## src/rtl/mux2_rr_arbiter.sv

```systemverilog
// Two-requester round-robin arbiter with atomic bursts, feeding a
// single-entry registered output channel.

// Per-requester ready/transfer logic. Ready is only raised for the granted
// requester while the output register can take a beat.
module mux2_rr_lane (
  input  logic rst,
  input  logic granted,
  input  logic free,
  input  logic v,
  output logic r,
  output logic take
);
  assign r    = ~rst & granted & free;
  assign take = v & r;
endmodule

module mux2_rr_arbiter #(
  parameter int WIDTH     = 8,
  parameter int MAX_BEATS = 16
) (
  input  logic             clk,
  input  logic             rst,
  input  logic [WIDTH-1:0] d0,
  input  logic             v0,
  input  logic             l0,
  output logic             r0,
  input  logic [WIDTH-1:0] d1,
  input  logic             v1,
  input  logic             l1,
  output logic             r1,
  output logic [WIDTH-1:0] q,
  output logic             qv,
  output logic             ql,
  input  logic             qr,
  output logic             sel,
  output logic             err
);
  localparam int NUM_CH = 2;
  localparam int CW     = $clog2(MAX_BEATS + 1);
  localparam logic [CW-1:0] CNT_MAX = CW'(MAX_BEATS);

  typedef enum logic [1:0] {IDLE, OWN0, OWN1} state_t;

  state_t                         state, state_nxt;
  logic                           prio_last, prio_nxt;
  logic [CW-1:0]                  cnt, cnt_nxt;
  logic                           err_nxt;
  logic                           free, xfer, l_sel;
  logic [WIDTH-1:0]               d_sel;
  logic [NUM_CH-1:0]              v_vec, l_vec, r_vec, take_vec, gnt_vec;
  logic [NUM_CH-1:0][WIDTH-1:0]   d_vec;

  assign v_vec = {v1, l1} == 2'b00 ? {v1, v0} : {v1, v0};
  assign l_vec = {l1, l0};
  assign d_vec = {d1, d0};
  assign r0    = r_vec[0];
  assign r1    = r_vec[1];

  // Output slot can accept a beat when empty or draining this cycle.
  assign free    = ~qv | qr;
  assign gnt_vec = sel ? 2'b10 : 2'b01;
  assign xfer    = |take_vec;
  assign d_sel   = d_vec[sel];
  assign l_sel   = l_vec[sel];

  for (genvar i = 0; i < NUM_CH; i++) begin : g_lane
    mux2_rr_lane u_lane (
      .rst    (rst),
      .granted(gnt_vec[i]),
      .free   (free),
      .v      (v_vec[i]),
      .r      (r_vec[i]),
      .take   (take_vec[i])
    );
  end

  // Grant selection: alternate on ties in IDLE, stick with the owner mid-burst.
  always_comb begin
    sel = 1'b0;
    case (state)
      IDLE:    sel = (v0 & v1) ? ~prio_last : v1;
      OWN0:    sel = 1'b0;
      OWN1:    sel = 1'b1;
      default: sel = 1'b0;
    endcase
  end

  // Next-state, burst length tracking and overflow detection.
  always_comb begin
    state_nxt = state;
    prio_nxt  = prio_last;
    cnt_nxt   = cnt;
    err_nxt   = err;
    if (xfer) begin
      if (state == IDLE) begin
        prio_nxt = sel;
        if (l_sel) begin
          cnt_nxt = '0;
        end else begin
          cnt_nxt   = CW'(1);
          state_nxt = sel ? OWN1 : OWN0;
        end
      end else begin
        if (cnt == CNT_MAX) err_nxt = 1'b1;
        cnt_nxt = (cnt == CNT_MAX) ? cnt : cnt + CW'(1);
        if (l_sel) begin
          state_nxt = IDLE;
          cnt_nxt   = '0;
        end
      end
    end
  end

  // Arbiter state registers.
  always_ff @(posedge clk or posedge rst) begin
    if (rst) begin
      state     <= IDLE;
      prio_last <= 1'b1;
      cnt       <= '0;
      err       <= 1'b0;
    end else begin
      state     <= state_nxt;
      prio_last <= prio_nxt;
      cnt       <= cnt_nxt;
      err       <= err_nxt;
    end
  end

  // Single-entry output register; load and drain may coincide.
  always_ff @(posedge clk or posedge rst) begin
    if (rst) begin
      q  <= '0;
      qv <= 1'b0;
      ql <= 1'b0;
    end else if (xfer) begin
      q  <= d_sel;
      ql <= l_sel;
      qv <= 1'b1;
    end else if (qv & qr) begin
      qv <= 1'b0;
    end
  end
endmodule

```

## config.mk

```make
export PLATFORM = ihp-sg13g2
export DESIGN_NAME = mux2_rr_arbiter
export DESIGN_NICKNAME = d
export VERILOG_FILES = /design/src/rtl/mux2_rr_arbiter.sv
export SDC_FILE = /design/constraint.sdc
export NUM_CORES = 1
export LEC_CHECK = 0
export BUFFER_PORTS_ARGS = -buffer_cell sg13g2_buf_2
export CAP_MARGIN = 0
export CORE_MARGIN = 25
export CORE_UTILIZATION = 45
export CTS_BUF_LIST = sg13g2_buf_4 sg13g2_buf_8
export CTS_CLUSTER_SIZE = 5
export DETAILED_ROUTE_END_ITERATION = 8
export HOLD_SLACK_MARGIN = 0.12
export PLACE_DENSITY = 0.73
export RECOVER_POWER = 50
export SLEW_MARGIN = 40
export SYNTH_ARGS = -nofsm -noshare
export SYNTH_HDL_FRONTEND = slang
export SYNTH_SLANG_ARGS = --single-unit
```

## constraint.sdc

```tcl
create_clock -name clk -period 2.48 [get_ports clk]
set_clock_uncertainty 0.2 [all_clocks]
set_input_delay 0.62 -clock clk [delete_from_list [all_inputs] [get_ports clk]]
set_output_delay 0.62 -clock clk [all_outputs]
set_load 0.02 [all_outputs]
```

### After elaboration in Yosys (flattened, before gate mapping)

Cells that the tools add are included.

* flip-flop bits (word level): 19

* add/subtract/negate cells: 1
* $lt $le $gt $ge: 1
* equal/unequal tests: 4
* muxes and demuxes: 16
* bitwise operators: 13
* reductions and logical operators: 8

Operators with widths (number)
* $mux W8: 2
* $mux W5: 3
* $and A1 B1 Y1: 8
* $mux W2: 4
* $mux W1: 6
* $reduce_and A3 Y1: 2
* $add A5 B1 Y5 const B: 1
* $eq A5 B5 Y1 const B: 1
* $not A1 Y1: 4
* $reduce_and A2 Y1: 2
* $reduce_bool A2 Y1: 2
* $ne A3 B3 Y1 const B: 1
* $eq A2 B2 Y1 const B: 1
* $logic_not A2 Y1: 1
* $lt A1 B2 Y1 const B: 1
* $ne A2 B2 Y1 const B: 1
* $pmux W1 S2: 1
* $reduce_or A2 Y1: 1
* $or A1 B1 Y1: 1

### Logic depth before layout (Yosys ltp)

Gate-level depths: netlist (run 1).

* depth after elaboration: 9
* mapped depth: 6
* depth with buffers taken out: 5

### By module

From an unflattened synthesis (run 1), not the netlist that was laid out.

* cell total of the unflattened synthesis: 121
* area total of the unflattened synthesis: 1890.3 sq um

Modules (own cells, without submodules)
* mux2_rr_arbiter: instances 1, cells an instance 115, area each 1821.3 sq um
* mux2_rr_lane: instances 2, cells an instance 3, area each 34.5 sq um

### Worst setup path after synthesis (run 1)

OpenSTA, ideal clock, no wires.

* kind: input to output
* from: input v0
* to: output r1
* data arrival time: 1.176 ns
* data required time: 1.660 ns
* setup slack: 0.484 ns
* stages: 4
* cell sequence: nor2b_2 > o21ai_1 > buf_8 > and2_1

* cells in the longest elaborated chain, start to end: 6

RTL lines
* from (decl): line 25 `input logic v0,`
* $and A1 B1 Y1: line 82 `IDLE: sel = (v0 & v1) ? ~prio_last : v1;`
* $mux W1: line 82
* $pmux W1 S2: line 81 `case (state)`
* named net sel: line 36 `output logic sel,`
* $mux W2: line 62 `assign gnt_vec = sel ? 2'b10 : 2'b01;`
* $and A1 B1 Y1 (2 in a row): line 14 `assign r = ~rst & granted & free;`
* to (decl): line 31 `output logic r1,`

The timed path passes the listed nets, and every way through them passes these cells.

### Worst setup path in the final report (run 1)

* from: input v0
* to: output r1

* cells in the longest elaborated chain, start to end: 6

RTL lines (line)
* $and A1 B1 Y1: 82
* $mux W1: 82
* $pmux W1 S2: 81
* $mux W2: 62
* $and A1 B1 Y1 (2 in a row): 14

No other way between the ends.

==> summary.md, run 1 <==
| Metric | Value |
|---|---|
| Core Rows | `16` |
| Worst path cell trace | `buf_2 -> nor2b_2 -> o21ai_1 -> and2_1 -> buf_2` |
| Critical Path Slowest Stage Cell | `o21ai_1` |
| Register area | `930.8 µm²` |
| Fill cells | `215` |
| Synth top area cells | `dfrbpq_1, mux2_1, o21ai_1` |
| Vert. Die Dim | `113.9 µm` |
| Remaining Overflow, GRT | `0` |
| Cell Area, Synth | `0.001838 mm²` |
| Core area | `0.003832 mm²` |
| CTS HTree Levels | `2` |
| Minimum clock period | `2.034 ns` |
| Metal2 Wirelength | `2172 µm` |
| Yosys warns | `1` |
| Fin. Hold Viols | `0` |
| Antenna cells | `0` |
| Final net count | `163` |
| Routed Antenna Nets | `0` |
| Max-fanout violation count | `0` |
| # clock sinks | `19` |
| Uppermost layer routed | `Metal4` |
| Wire length per cell | `26.70 µm` |
| Pwr Total | `1.192 mW` |
| Postcts setup bufs | `0` |
| Post-layout util | `58.52%` |
| TritonRoute pass-1 iters | `3` |
| Area leader, netlist | `dfrbpq_1` |
| Worst slew margin | `87.83%` |
| Crit path max-delay family | `simple AND/OR/NAND/NOR gates` |
| Detailed Place HPWL | `3083 µm` |
| Area of the multi-input gates | `818.3 µm²` |
| Total Wirelength | `3711 µm` |
| Initial antenna violation count | `0` |
| Psw | `0.3256 mW` |
| First-pass GRT wire length | `5738 µm` |
| Worst Path Arrival | `1.21 ns` |
| Syn_nets | `115` |
| # DRC | `0` |
| Clk pin slew, worst setup/hold paths | `0.04 ns` |
| Synth Register Bits | `19` |
| GPL Wtd Cong | `0.5264` |
| Peak Freq | `491.6 MHz` |
| Required @ worst endpoint | `1.66 ns` |
| RSZ-0062 raised after global routing | `no` |
| CP Buf/Inv Count | `2` |
| Mapped Cells | `92` |
| VDD IR-drop max | `2.354 mV` |
| Port bufs | `36` |
| Root Buffer | `buf_4` |
| Commonest cells in the netlist | `dfrbpq_1, mux2_1, o21ai_1` |
| Largest net degree at the start of global routing | `9` |
| Final setup fails | `0` |
| Worst Hold Class | `reg -> reg` |
| Synth top area share | `50.64%` |
| Worst-path fanout max | `5` |
| Crit path capture type | `output pin` |
| Int Power | `0.8662 mW` |
| Metal3 WL | `1512 µm` |
| I/O Pins | `37` |
| Max-cap viol count | `0` |
| CTS Buf Count | `5` |
| Flop pwr share | `53.5%` |
| Final Cycle Share | `82.03%` |
| Combinational power share | `34.7%` |
| Die area | `0.01298 mm²` |
| Vias | `786` |
| Longest Clk Path Bufs | `2` |
| Setup CP Type | `in -> out` |
| Critical path launch point type | `input pin` |
| Distinct cell type count after synthesis | `23` |
| Proportion of layout cells with a drive suffix above 1 | `27.34%` |
| Sequential-to-total area share from yosys stat | `50.64%` |
| Worst-Skew Late Latency | `0.18 ns` |
| Via density | `5.655` |
| Ys flop type | `dfrbpq_1` |
| Vias in the first global route | `840` |
| Sw Ratio | `27.32%` |
| Final Slew Violations | `0` |
| Clock power frac | `11.8%` |
| Chip Width | `113.9 µm` |
| Syn Area/Cell | `19.98 µm²` |
| CTS tree | `built` |
| Gr usage total | `4.261%` |
| Leak Pwr | `111.8 nW` |
| Crit path largest cell delay | `0.20 ns` |
| Worst slew pin tran | `0.3051 ns` |
| PwrDens | `531.5 mW/mm²` |
| Sum Neg Setup Slack | `0 ns` |
| Initial Util | `47.96%` |
| Tapcell count | `0` |
| Synth-to-layout area growth | `22.01%` |
| DR WL Metal4 | `25 µm` |
| Most common cell on crit path | `buf_2` |
| Iter 0 DRT Violations | `36` |
| Outcome | `finished, final reports clean` |
[placed cells by master (no fill, tap or decap)]
master,synthesis,routed
inv_1,5,6
and2_1,2,2
and3_1,1,1
dfrbpq_1,19,19
a22oi_1,2,2
a21o_1,2,2
nand3b_1,2,2
buf_1,0,14
buf_4,1,5
nand2b_2,1,1
mux2_1,19,19
nor4_2,1,1
nor2b_1,2,2
a21oi_1,6,6
mux2_2,2,2
o21ai_1,7,7
nor2_1,5,5
buf_2,0,28
or2_1,1,1
nor4_1,1,1
nand2_1,4,4
nor2b_2,1,1
or4_1,1,1
dlygate4sd3_1,0,2
nand2b_1,5,5
[per-stage QoR]
step | worst slack [ns] | std cells | hold WS [ns] | instance area (µm²)
after detailed placement | 0.4503 | 131 | 0.09503 | 2146
final | 0.4456 | 139 | 0.1157 | 2243
after floorplan | 0.4837 | 92 | 0.06943 | 1838
after global placement | 0.4584 | 131 | 0.08880 | 2146
after global routing | 0.4047 | 139 | 0.1263 | 2243
after CTS | 0.4481 | 139 | 0.1211 | 2257
[worst paths after layout]
path	slack (ns)	start	cells after the start	endpoint
max	0.45	v0	5	r1
min	0.12	q[5]	1	q[5]
min in group asynchronous	0.59	rst	2	q[0]
max in group asynchronous	1.21	rst	3	err
min reg2reg	0.12	q[5]	1	q[5]
max reg2reg	0.99	state[0]	6	cnt[1]
[cells by family (layout without fill, tap and decap cells)]
logic type / count (synthesis) / after routing / share of synthesized area [%]
buffers and inverters: 8 / 55 / 4.837
DFF: 19 / 19 / 50.64
AOI/OAI and AO/OA: 17 / 17 / 8.979
muxes: 21 / 21 / 20.93
and+or+nand+nor: 27 / 27 / 14.61
[area by class of cell]
class | instances | area share, %
Sequential cell | 19 | 41.50
Multi-Input combinational cell | 65 | 36.49
Timing Repair Buffer | 44 | 17.31
Clock buffer | 5 | 3.236
Inverter | 5 | 1.214
Clock inverter | 1 | 0.2427
[worst register-to-register path, stage delays in order, from the launching register on]
cell and delay [ns]:
dfrbpq_1 0.20, nand2b_2 0.12, o21ai_1 0.21, buf_1 0.18, mux2_2 0.24, nor4_2 0.12
a21o_1 0.09
[power groups by stage]
| stage | Combinational, mW | Clock, mW | Sequential, mW |
|---|---|---|---|
| final | 0.413 | 0.141 | 0.638 |
| after global routing | 0.450 | 0.159 | 0.649 |
| after CTS | 0.429 | 0.145 | 0.638 |
| after detailed placement | 0.426 | 0 | 0.643 |
| after global placement | 0.422 | 0 | 0.639 |
| after floorplan | 0.275 | 0 | 0.673 |
[routing by layer]
metal,GRT usage [%],vias to the layer above
Metal1,-,431
Metal2,11.54,350
Metal3,6.134,5
Metal5,0,-
Metal4,0,0
[flip-flops by register name (all words and copies together), names as in the netlist]
| name | flops |
|---|---|
| cnt | 5 |
| q | 8 |
| ql | 1 |
| err | 1 |
| state | 2 |
| qv | 1 |
| prio_last | 1 |
[what timing repair did]
item | CTS | global route
gates resized for setup | 0 | 0
hold buffers | 2 | 0
hold endpoints to repair | 2 | 0
Power figures use the tool's default switching activity.
==> run 2, diff against run 1 <==
--- a/config.mk
+++ b/config.mk
@@ -5,6 +5,7 @@
 export SDC_FILE = /design/constraint.sdc
 export NUM_CORES = 1
 export LEC_CHECK = 0
+export ABC_AREA = 1
 export BUFFER_PORTS_ARGS = -buffer_cell sg13g2_buf_2
 export CAP_MARGIN = 0
 export CORE_MARGIN = 25
==> constraint.sdc (replaced) <==
create_clock -name clk -period 1.9 [get_ports clk]
set_clock_uncertainty 0.2 [all_clocks]
set_input_delay 0.475 -clock clk [delete_from_list [all_inputs] [get_ports clk]]
set_output_delay 0.475 -clock clk [all_outputs]
set_load 0.02 [all_outputs]
==> summary.md, run 2 <==
| Metric | Value |
|---|---|
| Vert. Die Dim | `115.1 µm` |
| Detailed Place HPWL | `3341 µm` |
| RSZ-0062 raised after global routing | `no` |
| Proportion of layout cells with a drive suffix above 1 | `22.46%` |
| First-pass GRT wire length | `6480 µm` |
| Clk pin slew, worst setup/hold paths | `0.04 ns` |
| Via density | `5.380` |
| Fin. Hold Viols | `0` |
| Longest Clk Path Bufs | `2` |
| Required @ worst endpoint | `1.22 ns` |
| Peak Freq | `595.6 MHz` |
| Pwr Total | `1.559 mW` |
| Most numerous cell in the Yosys netlist | `nand2_1` |
| Wire length per cell | `21.86 µm` |
| Crit path capture type | `output pin` |
| Sum Neg Setup Slack | `0 ns` |
| Gr usage total | `4.605%` |
| Vias | `1006` |
| Hold path depth | `2` |
| Initial antenna violation count | `0` |
| Setup CP Type | `in -> out` |
| Vias in the first global route | `1059` |
| Yosys warns | `1` |
| Critical path launch point type | `input pin` |
| Routed Antenna Nets | `0` |
| Core Rows | `16` |
| Worst Hold Class | `reg -> reg` |
| Sequential-to-total area share from yosys stat | `48.76%` |
| PwrDens | `637.3 mW/mm²` |
| Hold path startpoint | `q[2]` |
| Mapped Cells | `131` |
| Cells on worst reg2reg path | `11` |
| VDD IR-drop max | `7.766 mV` |
| Syn_nets | `154` |
| Cell Area, Synth | `0.001909 mm²` |
| # DRC | `0` |
| Leak Pwr | `101.7 nW` |
| Largest register FFs | `8` |
| Distinct cell type count after synthesis | `20` |
| Ys flop type | `dfrbpq_1` |
| Area leader, netlist | `dfrbpq_1` |
| Critical Path Slowest Stage Cell | `buf_2` |
| Reg2reg end | `cnt[2]` |
| Root Buffer | `buf_4` |
| CTS Buf Count | `5` |
| Outcome | `finished, final reports clean` |
| Fill cells | `219` |
| Final Cycle Share | `88.37%` |
| Crit path largest cell delay | `0.11 ns` |
| Total Wirelength | `4087 µm` |
| Synth-to-layout area growth | `28.14%` |
| Worst-Skew Late Latency | `0.18 ns` |
| Synth top area share | `48.76%` |
| Synth top area cells | `dfrbpq_1, nand2_1, o21ai_1` |
| Max-cap viol count | `0` |
| Worst slew margin | `91.24%` |
| Most common cell on crit path | `nand2_2` |
| R2R Setup Slk | `0.56 ns` |
| I/O Pins | `37` |
| Initial Util | `49.07%` |
| Commonest cells in the netlist | `nand2_1, dfrbpq_1, o21ai_1` |
| Most flop-heavy register | `q` |
| GPL Wtd Cong | `0.5012` |
| Hold Crit Endpoint | `q[2]` |
| Core area | `0.003890 mm²` |
| Worst Path Arrival | `1.00 ns` |
| RR Startpoint | `prio_last` |
| Worst-path fanout max | `5` |
| Minimum clock period | `1.679 ns` |
| Largest registers | `q x8, cnt x5, state x2` |
| Worst path cell trace | `buf_2 -> nand2_2 -> nand2_2 -> nand2_2 -> nand2_2 -> inv_1 -> nor2b_1 -> buf_2` |
| Dpl ws | `0.2238 ns` |
| Chip Width | `115.1 µm` |
| Synth Register Bits | `19` |
| # clock sinks | `19` |
| Commonest cells after routing, fill and taps aside | `buf_2, nand2_1, dfrbpq_1` |
| CTS tree | `built` |
| Tapcell count | `0` |
| Remaining Overflow, GRT | `0` |
| Largest net degree at the start of global routing | `9` |
| Final Slew Violations | `0` |
| Max-fanout violation count | `0` |
| Final setup fails | `0` |
| Die area | `0.01325 mm²` |
| Iter 0 DRT Violations | `29` |
| Postcts setup bufs | `0` |
| TritonRoute pass-1 iters | `4` |
| Worst slew pin tran | `0.2196 ns` |
| CTS HTree Levels | `2` |
| CTS Hold Bufs | `8` |
| Final net count | `211` |
| Final WS setup | `0.2209 ns` |
| Resized cells post-CTS | `0` |
| Antenna cells | `0` |
| Most common cell after layout, fill and taps aside | `buf_2` |
| Port bufs | `36` |
| Post-layout util | `62.87%` |
| Syn Area/Cell | `14.57 µm²` |
==> run 2: cell count changes after synthesis, moves of 4 or more <==
cell	change
nand2b_1	+4
nor2_1	+8
nand3_1	+12
a21oi_1	+4
nand2_2	+7
nand2_1	+16
mux2_1	-19
inv_1	+7
o21ai_1	+7
==> run 2: cell families after synthesis <==
family,Yosys count,synth area share (%)
AOI/OAI and AO/OA,25,12.07
and+or+nand+nor,67,30.13
DFF,19,48.76
buffers and inverters,17,6.749
xor gates and xnor gates,3,2.281
==> run 2: power by group <==
| group | switching, mW | internal [mW] | total [mW] |
|---|---|---|---|
| Combinational | 0.338 | 0.247 | 0.585 |
| Sequential | 0.0535 | 0.734 | 0.788 |
| Clock | 0.0876 | 0.0982 | 0.186 |
| Total | 0.479 | 1.08 | 1.56 |
==> run 2: layout make-up <==
type,instances,area (µm²),share of cell area (%)
sequential,19,930.8,38.06
multi-input combinational,95,849.1,34.72
timing repair buffer,54,515.3,21.07
clock buffer,5,72.58,2.967
inverter,13,72.58,2.967
clock inverter,1,5.443,0.2226
==> run 2: critical path, delay by kind of cell <==
kind / cells / cell delay, ns
and+or+nand+nor: 5 / 0.29
buffers and inverters: 3 / 0.23
==> run 2: worst max-delay path by stage <==
stage	start	to	slack (ns)	cells past startpoint
after floorplan	v0	r0	0.07	8
after detailed placement	v0	r0	0.22	8
after CTS	v0	r0	0.22	8
final	v0	r0	0.22	8
after global placement	v0	r0	0.26	8
after global routing	v0	r0	0.15	8
==> run 2: per-layer routing <==
layer   track usage (%)  wire [µm]
Metal3            7.117       1750
Metal2            11.87       2283
Metal5                0          0
Metal4                0         52
==> run 2: metrics by stage <==
step / cell area, µm² / cells / hold slack (ns)
2_1_floorplan: 1909 / 131 / 0.07785
3_3_place_gp: 2252 / 173 / 0.07442
3_5_place_dp: 2252 / 173 / 0.07273
4_1_cts: 2460 / 187 / 0.1204
5_1_grt: 2446 / 187 / 0.1413
6_report: 2446 / 187 / 0.1170
==> run 3, diff against run 2 <==
--- a/config.mk
+++ b/config.mk
@@ -8,13 +8,15 @@
 export ABC_AREA = 1
 export BUFFER_PORTS_ARGS = -buffer_cell sg13g2_buf_2
 export CAP_MARGIN = 0
+export CELL_PAD_IN_SITES_DETAIL_PLACEMENT = 0
+export CELL_PAD_IN_SITES_GLOBAL_PLACEMENT = 1
 export CORE_MARGIN = 25
-export CORE_UTILIZATION = 45
+export CORE_UTILIZATION = 40
 export CTS_BUF_LIST = sg13g2_buf_4 sg13g2_buf_8
 export CTS_CLUSTER_SIZE = 5
 export DETAILED_ROUTE_END_ITERATION = 8
 export HOLD_SLACK_MARGIN = 0.12
-export PLACE_DENSITY = 0.73
+export PLACE_DENSITY = 0.83
 export RECOVER_POWER = 50
 export SLEW_MARGIN = 40
 export SYNTH_ARGS = -nofsm -noshare
==> constraint.sdc (replaced) <==
create_clock -name clk -period 1.9 [get_ports clk]
set_clock_uncertainty 0.2 [all_clocks]
set_input_delay 0.475 -clock clk [delete_from_list [all_inputs] [get_ports clk]]
set_output_delay 0.475 -clock clk [all_outputs]
set_load 0.01 [all_outputs]
==> summary.md, run 3 (synthesis gave the netlist of run 2 again) <==
| Metric | Value |
|---|---|
| Outcome | `finished, final reports clean` |
| Worst slew pin tran | `0.2476 ns` |
| Crit path largest cell delay | `0.09 ns` |
| Post-layout util | `56.60%` |
| Chip Width | `119.1 µm` |
| Commonest cells after routing, fill and taps aside | `buf_2, nand2_1, dfrbpq_1` |
| Tapcell count | `0` |
| Most common cell on crit path | `nand2_2` |
| Wire length per cell | `22.26 µm` |
| Setup crit end | `r0` |
| Sum Neg Setup Slack | `0 ns` |
| Minimum clock period | `1.665 ns` |
| Post-route cell area | `0.002497 mm²` |
| Longest Clk Path Bufs | `2` |
| Final Slew Violations | `0` |
| Routed Antenna Nets | `0` |
| Worst Path Arrival | `0.99 ns` |
| Final setup fails | `0` |
| Vias | `1014` |
| Iter 0 DRT Violations | `39` |
| Port bufs | `36` |
| Worst slew margin | `90.13%` |
| # DRC | `0` |
| Proportion of layout cells with a drive suffix above 1 | `22.63%` |
| CTS HTree Levels | `2` |
| Most flop-heavy register | `q` |
| Vert. Die Dim | `119.1 µm` |
| Final Cycle Share | `87.66%` |
| Initial antenna violation count | `0` |
| Leak Pwr | `131.0 nW` |
| Root Buffer | `buf_4` |
| Fin. Hold Viols | `0` |
| VDD IR-drop max | `8.076 mV` |
| Cells on worst reg2reg path | `11` |
| Critical Path Slowest Stage Cell | `buf_2` |
| CTS Buf Count | `5` |
| Gr usage total | `4.475%` |
| GPL Wtd Cong | `0.5167` |
| RR Startpoint | `prio_last` |
| Setup CP Type | `in -> out` |
| Largest net degree at the start of global routing | `9` |
| Remaining Overflow, GRT | `0` |
| Required @ worst endpoint | `1.22 ns` |
| Critical path launch point type | `input pin` |
| Clk pin slew, worst setup/hold paths | `0.04 ns` |
| Worst path cell trace | `buf_2 -> nand2_2 -> nand2_2 -> nand2_2 -> nand2_2 -> inv_1 -> nor2b_1 -> buf_2` |
| Peak Freq | `600.4 MHz` |
| Hold path startpoint | `cnt[4]` |
| Largest registers | `q x8, cnt x5, state x2` |
| Antenna cells | `0` |
| Critical Path Source | `v0` |
| Core area | `0.004411 mm²` |
| Worst Hold Class | `reg -> reg` |
| RSZ-0062 raised after global routing | `no` |
| Resized cells post-CTS | `0` |
| Placed Area | `0.002253 mm²` |
| # clock sinks | `19` |
| I/O Pins | `37` |
| Placed cell count | `173` |
| Fill cells | `269` |
| Synth-to-layout area growth | `30.80%` |
| Vias in the first global route | `1088` |
| Final net count | `214` |
| Max-fanout violation count | `0` |
| Largest register FFs | `8` |
| Crit path capture type | `output pin` |
| Die area | `0.01418 mm²` |
| Most common cell after layout, fill and taps aside | `buf_2` |
| First-pass GRT wire length | `6832 µm` |
| R2R Setup Slk | `0.43 ns` |
| Core Rows | `17` |
| Detailed Place HPWL | `3302 µm` |
| Worst-Skew Late Latency | `0.19 ns` |
| CTS tree | `built` |
| Via density | `5.337` |
| Initial Util | `43.27%` |
| Worst-path fanout max | `5` |
| Final Non-Filler Cells | `190` |
| PwrDens | `624.1 mW/mm²` |
| Total Wirelength | `4229 µm` |
| Reg2reg end | `q[7]` |
| Postcts setup bufs | `0` |
| Max-cap viol count | `0` |
| TritonRoute pass-1 iters | `4` |
run 3: changes by cell type in the layout (fill, tap and decap cells not counted):
cell	change
buf_1	-1
dlygate4sd3_1	+3
buf_2	+1
run 3: timing repair:
item,CTS,global route
hold endpoints to repair,11,0
hold buffers,11,0
endpoints found under the setup margin,0,0
run 3: routing by layer:
| metal | wire [µm] | vias to the layer above | GRT usage (%) | part of all wire (%) |
|---|---|---|---|---|
| Metal5 | 0 | - | 0 | 0 |
| Metal4 | 47 | 0 | 0 | 1.1 |
| Metal1 | - | 558 | - | - |
| Metal3 | 1880 | 14 | 7.215 | 44 |
| Metal2 | 2300 | 442 | 11.13 | 54 |
run 3: worst max-delay path, delay by kind of cell:
family,cells,cell delay (ns)
AND/OR/NAND/NOR,5,0.30
buffers and inverters,3,0.21
run 3: how the worst min path moves through the flow:
stage	slack, ns	depth (start not counted)	endpoint
floorplan	0.08	2	state[0]
global placement	0.07	2	err
detailed placement	0.07	2	err
CTS	0.13	2	q[1]
global route	0.15	2	cnt[4]
finish	0.12	2	cnt[4]
run 3: area by class of cell:
| type | count | area [µm²] | share of cell area [%] |
|---|---|---|---|
| inverters | 13 | 72.58 | 2.907 |
| clock buffers | 5 | 72.58 | 2.907 |
| repair buffers | 57 | 566.1 | 22.67 |
| flip-flops and latches | 19 | 930.8 | 37.28 |
| clock inverters | 1 | 5.443 | 0.2180 |
| multi-input cells | 95 | 849.1 | 34.01 |
run 3: report_power, final:
part	switching, mW	internal, mW
sequential	0.0554	0.734
combinational	0.302	0.278
clock	0.0905	0.0982
total	0.448	1.11
run 3: stage by stage:
step | total power [mW] | hold slack (ns) | setup WS (ns)
floorplan | 1.106 | 0.07785 | 0.1759
CTS | 1.579 | 0.1269 | 0.2373
global placement | 1.262 | 0.07167 | 0.1892
finish | 1.558 | 0.1217 | 0.2345
detailed placement | 1.277 | 0.07440 | 0.1209
global route | 1.671 | 0.1486 | 0.1677
